==> src/rtl/pll_reset_sequencer.sv <==
`default_nettype none
// ============================================================================
// Module   : pll_reset_sequencer
// Purpose  : Reset/lock sequencer for the 16->32 MHz SB_PLL40_CORE wrapper.
//            Runs on the 16 MHz reference clock. It pulses the PLL's RESETB
//            low, waits for a stable LOCK, then releases the fabric reset.
//            A lock timeout or a loss of lock retries the PLL and bumps a
//            saturating retry counter.
// Ports    : clk_i          16 MHz reference clock (same net as REFERENCECLK)
//            rst_ni         asynchronous active-low reset
//            pll_lock_i     PLL LOCK, asynchronous to clk_i
//            req_reset_i    synchronous request to re-reset the PLL
//            pll_resetb_o   to PLL RESETB (active low)
//            sys_reset_n_o  active-low fabric reset; 32 MHz consumers must
//                           re-synchronise it with two flops
//            locked_o       high while in RUN
//            retry_count_o  saturating count of timeout / lock-loss retries
// Revision : 1.0 - initial release
// ============================================================================
module pll_reset_sequencer #(
  parameter int PLL_RST_CYCLES = 16,
  parameter int LOCK_TIMEOUT   = 16384,
  parameter int STABLE_CYCLES  = 256,
  parameter int RETRY_W        = 8
) (
  input  logic               clk_i,
  input  logic               rst_ni,
  input  logic               pll_lock_i,
  input  logic               req_reset_i,
  output logic               pll_resetb_o,
  output logic               sys_reset_n_o,
  output logic               locked_o,
  output logic [RETRY_W-1:0] retry_count_o
);

  // One shared counter, wide enough for the largest terminal count.
  localparam int MAX_AB = (PLL_RST_CYCLES > LOCK_TIMEOUT) ? PLL_RST_CYCLES : LOCK_TIMEOUT;
  localparam int MAX_P  = (MAX_AB > STABLE_CYCLES) ? MAX_AB : STABLE_CYCLES;
  localparam int CNT_W  = (MAX_P > 2) ? $clog2(MAX_P) : 1;

  localparam logic [CNT_W-1:0] RST_LAST    = CNT_W'(PLL_RST_CYCLES - 1);
  localparam logic [CNT_W-1:0] TMO_LAST    = CNT_W'(LOCK_TIMEOUT - 1);
  localparam logic [CNT_W-1:0] STABLE_LAST = CNT_W'(STABLE_CYCLES - 1);

  typedef enum logic [1:0] {
    S_PLL_RST   = 2'd0,
    S_WAIT_LOCK = 2'd1,
    S_STABLE    = 2'd2,
    S_RUN       = 2'd3
  } state_t;

  state_t             state_q, state_d;
  logic [CNT_W-1:0]   cnt_q, cnt_d;
  logic [RETRY_W-1:0] retry_q, retry_d;
  logic               retry_inc;
  logic               lock_meta_q, lock_s_q;
  logic               pll_resetb_q, run_q;

  // Next-state logic. REQ_RESET is evaluated first so it overrides every
  // lock, timeout and stability event in the same cycle.
  always_comb begin
    state_d   = state_q;
    cnt_d     = cnt_q;
    retry_inc = 1'b0;
    if (req_reset_i) begin
      state_d = S_PLL_RST;
      cnt_d   = '0;
    end else begin
      unique case (state_q)
        S_PLL_RST: begin
          if (cnt_q == RST_LAST) begin
            state_d = S_WAIT_LOCK;
            cnt_d   = '0;
          end else begin
            cnt_d = cnt_q + CNT_W'(1);
          end
        end
        S_WAIT_LOCK: begin
          if (lock_s_q) begin
            state_d = S_STABLE;
            cnt_d   = '0;
          end else if (cnt_q == TMO_LAST) begin
            state_d   = S_PLL_RST;
            cnt_d     = '0;
            retry_inc = 1'b1;
          end else begin
            cnt_d = cnt_q + CNT_W'(1);
          end
        end
        S_STABLE: begin
          // Any dropout restarts the lock wait with a fresh timeout; it is
          // not a retry because the PLL is not reset.
          if (!lock_s_q) begin
            state_d = S_WAIT_LOCK;
            cnt_d   = '0;
          end else if (cnt_q == STABLE_LAST) begin
            state_d = S_RUN;
            cnt_d   = '0;
          end else begin
            cnt_d = cnt_q + CNT_W'(1);
          end
        end
        S_RUN: begin
          if (!lock_s_q) begin
            state_d   = S_PLL_RST;
            cnt_d     = '0;
            retry_inc = 1'b1;
          end
        end
        default: begin
          state_d = S_PLL_RST;
          cnt_d   = '0;
        end
      endcase
    end
  end

  // Saturating retry counter: never wraps back to zero.
  always_comb begin
    retry_d = retry_q;
    if (retry_inc && (retry_q != {RETRY_W{1'b1}})) begin
      retry_d = retry_q + RETRY_W'(1);
    end
  end

  // Outputs are decoded from the next state so they change on the same
  // edge as the state register.
  always_ff @(posedge clk_i or negedge rst_ni) begin
    if (!rst_ni) begin
      state_q      <= S_PLL_RST;
      cnt_q        <= '0;
      retry_q      <= '0;
      lock_meta_q  <= 1'b0;
      lock_s_q     <= 1'b0;
      pll_resetb_q <= 1'b0;
      run_q        <= 1'b0;
    end else begin
      lock_meta_q  <= pll_lock_i;
      lock_s_q     <= lock_meta_q;
      state_q      <= state_d;
      cnt_q        <= cnt_d;
      retry_q      <= retry_d;
      pll_resetb_q <= (state_d != S_PLL_RST);
      run_q        <= (state_d == S_RUN);
    end
  end

  assign pll_resetb_o  = pll_resetb_q;
  assign sys_reset_n_o = run_q;
  assign locked_o      = run_q;
  assign retry_count_o = retry_q;

endmodule
`default_nettype wire
==> config.mk <==
export PLATFORM = ihp-sg13g2
export DESIGN_NAME = pll_reset_sequencer
export DESIGN_NICKNAME = d
export VERILOG_FILES = /design/src/rtl/pll_reset_sequencer.sv
export SDC_FILE = /design/constraint.sdc
export NUM_CORES = 1
export LEC_CHECK = 0
export BUFFER_PORTS_ARGS = -buffer_cell sg13g2_buf_4
export CAP_MARGIN = 20
export CORE_MARGIN = 30
export CORE_UTILIZATION = 58
export CTS_CLUSTER_SIZE = 5
export DETAILED_ROUTE_END_ITERATION = 12
export MAX_ROUTING_LAYER = Metal4
export PLACE_DENSITY = 0.81
export SYNTH_ARGS = -nofsm -noshare
export SYNTH_HDL_FRONTEND = slang
export SYNTH_SLANG_ARGS = --single-unit
==> constraint.sdc <==
create_clock -name clk_i -period 1.6 [get_ports clk_i]
set_input_delay 0.16 -clock clk_i [delete_from_list [all_inputs] [get_ports clk_i]]
set_output_delay 0.16 -clock clk_i [all_outputs]
set_load 0.03 [all_outputs]
==> out/results.txt <==
Outcome -> finished, final reports clean
Nets -> 186
Number of I/O pins -> 15
CTS Root Cell -> buf_2
Final TNS setup -> 0 ns
Clk_skew -> 0.00645 ns
Worst Hold Path EP -> lock_meta_q$_DFF_PN0_
Pwr dens -> 408 mW/mm2
Max-cap viol count -> 0
Tap Count -> 0
Slew Viols, Final -> 0
RSZ-0062 raised after global routing -> false
Port bufs -> 14
Final WL -> 4.19 mm
Critical path cell sequence -> nand3_1, nor4_2, a21oi_2, nor4_2, mux2_1
CTS max path bufs -> 2
Ys flop type -> dfrbpq_1
CTS tree -> done
Crit path capture type -> flop
Avg Vias per Cell -> 6.66
Die Width -> 127 um
Mean post-synth cell area -> 16.4 um2
Final hold slack -> 0.0376 ns
Syn Inst Count -> 158
Post-Syn Area -> 0.00259 mm2
Hold Path Cell Cnt -> 1
Post-route ant nets -> 0
Worst path slowest cell -> dfrbpq_1
Leak -> 103 nW
Tmin final -> 1.23 ns
GP Congestion -> 0.576
Synth area leader -> dfrbpq_1
CP Data Arrival Time -> 1.33 ns
CP max FO -> 8
GR Util All Layers -> 4.89%
Initial cell density of the core -> 61.0%
Multi-input gate area -> 0.00114 mm2
Max VDD drop -> 0.00264 V
Final period util -> 76.9%
First-pass GRT wire length -> 6.42 mm
Synth top area share -> 52.9%
Syn. warnings -> 1
Worst reg2reg endpoint -> retry_count_o[6]$_DFFE_PN0P_
Commonest non-fill, non-tap cell in the layout -> dfrbpq_1
Reg-to-reg slack, setup -> 0.37 ns
Post-DR wirelength/cell -> 23.3 um
Type of the most critical hold path -> input pin to flop
H-tree levels -> 2
DIE HEIGHT -> 127 um
Clk Latency, worst-skew pair -> 0.21 ns
Synth area leaders -> dfrbpq_1 (53%), o21ai_1 (7.3%), nand3_1 (4.9%), nand2_1 (4.2%), a21oi_1 (3.5%)
Commonest cells after routing, fill and taps aside -> dfrbpq_1 (28), o21ai_1 (21), nand2_1 (15)
Max Clk Rate -> 0.812 GHz
#FFs+latches synth -> 28
Number of gates resized after CTS -> 0
Path depth of the worst reg2reg path -> 5
Proportion of layout cells with a drive suffix above 1 -> 12.8%
Vias in the first global route -> 1075
Largest net degree at the start of global routing -> 9
Worst rel slew slack -> 86.8%
Setup Buffers After CTS -> 0
Num CTS Buffers -> 5
Placement Setup Slack -> 0.388 ns
Worst-path clk slew -> 0.07 ns
Post-route worst setup slack -> 0.369 ns
Hpwl dp -> 3.29 mm
Count of cell types in the netlist -> 24
Core box area -> 0.00426 mm2
Crit-path max cell delay -> 0.24 ns
Family with the most delay on the worst path -> simple AND/OR/NAND/NOR gates
Final hold violations -> 0
Crit path kind -> flop to flop
Area growth from synthesis to layout -> 10.4%
Most used cell, CP -> nor4_2
Detailed Route Iter0 Violations -> 126
DR DRC count -> 0
CP Buf/Inv Count -> 0
First-pass iteration count of the detailed router -> 4
Worst r2r src -> cnt_q[4]$_DFFE_PN0P_
Fill cells -> 201
CTS sink count -> 28
Register area -> 0.00137 mm2
Diode count -> 0
Critical path launch point type -> flop
Total vias in the final route -> 1199
Seq/Total Area, Yosys -> 52.9%
Worst slew pin tran -> 0.331 ns
Initial antenna violation count -> 0
Syn nets -> 162
Row Count -> 17
Max-fanout violation count -> 0
CP required -> 1.70 ns
Hold_sp -> pll_lock_i
Hold buffers post-CTS -> 0
Die area -> 0.0161 mm2
GRT overflow -> 0
Final setup viols -> 0
## final cells by class
class	instances	area share (%)
inverter	8	1.52
sequential	28	47.9
clock buffer	5	1.58
timing repair buffer	22	9.12
multi-input combinational	117	39.9
## power by group
| part | total [mW] | switching [mW] | internal, mW |
|---|---|---|---|
| sequential | 0.941 | 0.00556 | 0.936 |
| clock | 0.194 | 0.131 | 0.0630 |
| combinational | 0.0336 | 0.0212 | 0.0124 |
## routing by layer
metal   wire length [um]  track usage, %
Metal5                 0               -
Metal4               212           0.201
Metal3              1780            5.21
Metal2              2200            9.17
## per-stage QoR
step / power (mW) / instances / util, % / instance area (um2)
floorplan: 0.975 / 158 / - / 2590
global placement: 0.993 / 175 / 66.2 / 2820
detailed placement: 0.994 / 175 / 66.2 / 2820
CTS: 1.18 / 180 / 67.3 / 2860
global route: 1.20 / 180 / 67.3 / 2860
finish: 1.17 / 180 / 67.3 / 2860
## sequential cells by signal, indices dropped and copies added, names as in the netlist
register       count
lock_meta_q        1
pll_resetb_o       1
retry_count_o      8
cnt_q             14
lock_s_q           1
state_q            2
locked_o           1
## cells by family (layout without fill, tap and decap cells)
family,Yosys count,after routing,share of synthesized area (%)
flip-flops,28,28,52.9
AND/OR/NAND/NOR,76,76,27.5
multiplexers,2,2,1.40
buffers and inverters,13,35,3.08
XOR/XNOR,5,5,2.80
AO/OA/AOI/OAI,34,34,12.4
## synth_stat cells, types with 3 or more instances
| cell | number |
|---|---|
| and3_1 | 5 |
| xor2_1 | 3 |
| o21ai_1 | 21 |
| nand2_1 | 15 |
| nor2b_1 | 5 |
| nor4_1 | 4 |
| nand4_1 | 3 |
| nand3_1 | 14 |
| buf_1 | 5 |
| nor2_1 | 12 |
| a21oi_1 | 10 |
| nand2b_1 | 7 |
| nor3_1 | 3 |
| dfrbpq_1 | 28 |
| inv_1 | 8 |
## worst max-delay path by stage
stage / startpoint / end / slack [ns] / depth (start not counted)
2_1_floorplan: cnt_q[4]$_DFFE_PN0P_ / retry_count_o[6]$_DFFE_PN0P_ / 0.37 / 5
3_3_place_gp: state_q[1]$_DFF_PN0_ / cnt_q[2]$_DFFE_PN0P_ / 0.42 / 6
3_5_place_dp: cnt_q[4]$_DFFE_PN0P_ / retry_count_o[6]$_DFFE_PN0P_ / 0.39 / 5
4_1_cts: cnt_q[0]$_DFFE_PN0P_ / retry_count_o[6]$_DFFE_PN0P_ / 0.37 / 5
5_1_grt: state_q[1]$_DFF_PN0_ / cnt_q[2]$_DFFE_PN0P_ / 0.28 / 6
6_report: cnt_q[4]$_DFFE_PN0P_ / retry_count_o[6]$_DFFE_PN0P_ / 0.37 / 5
(Power assumes the default switching activity.)
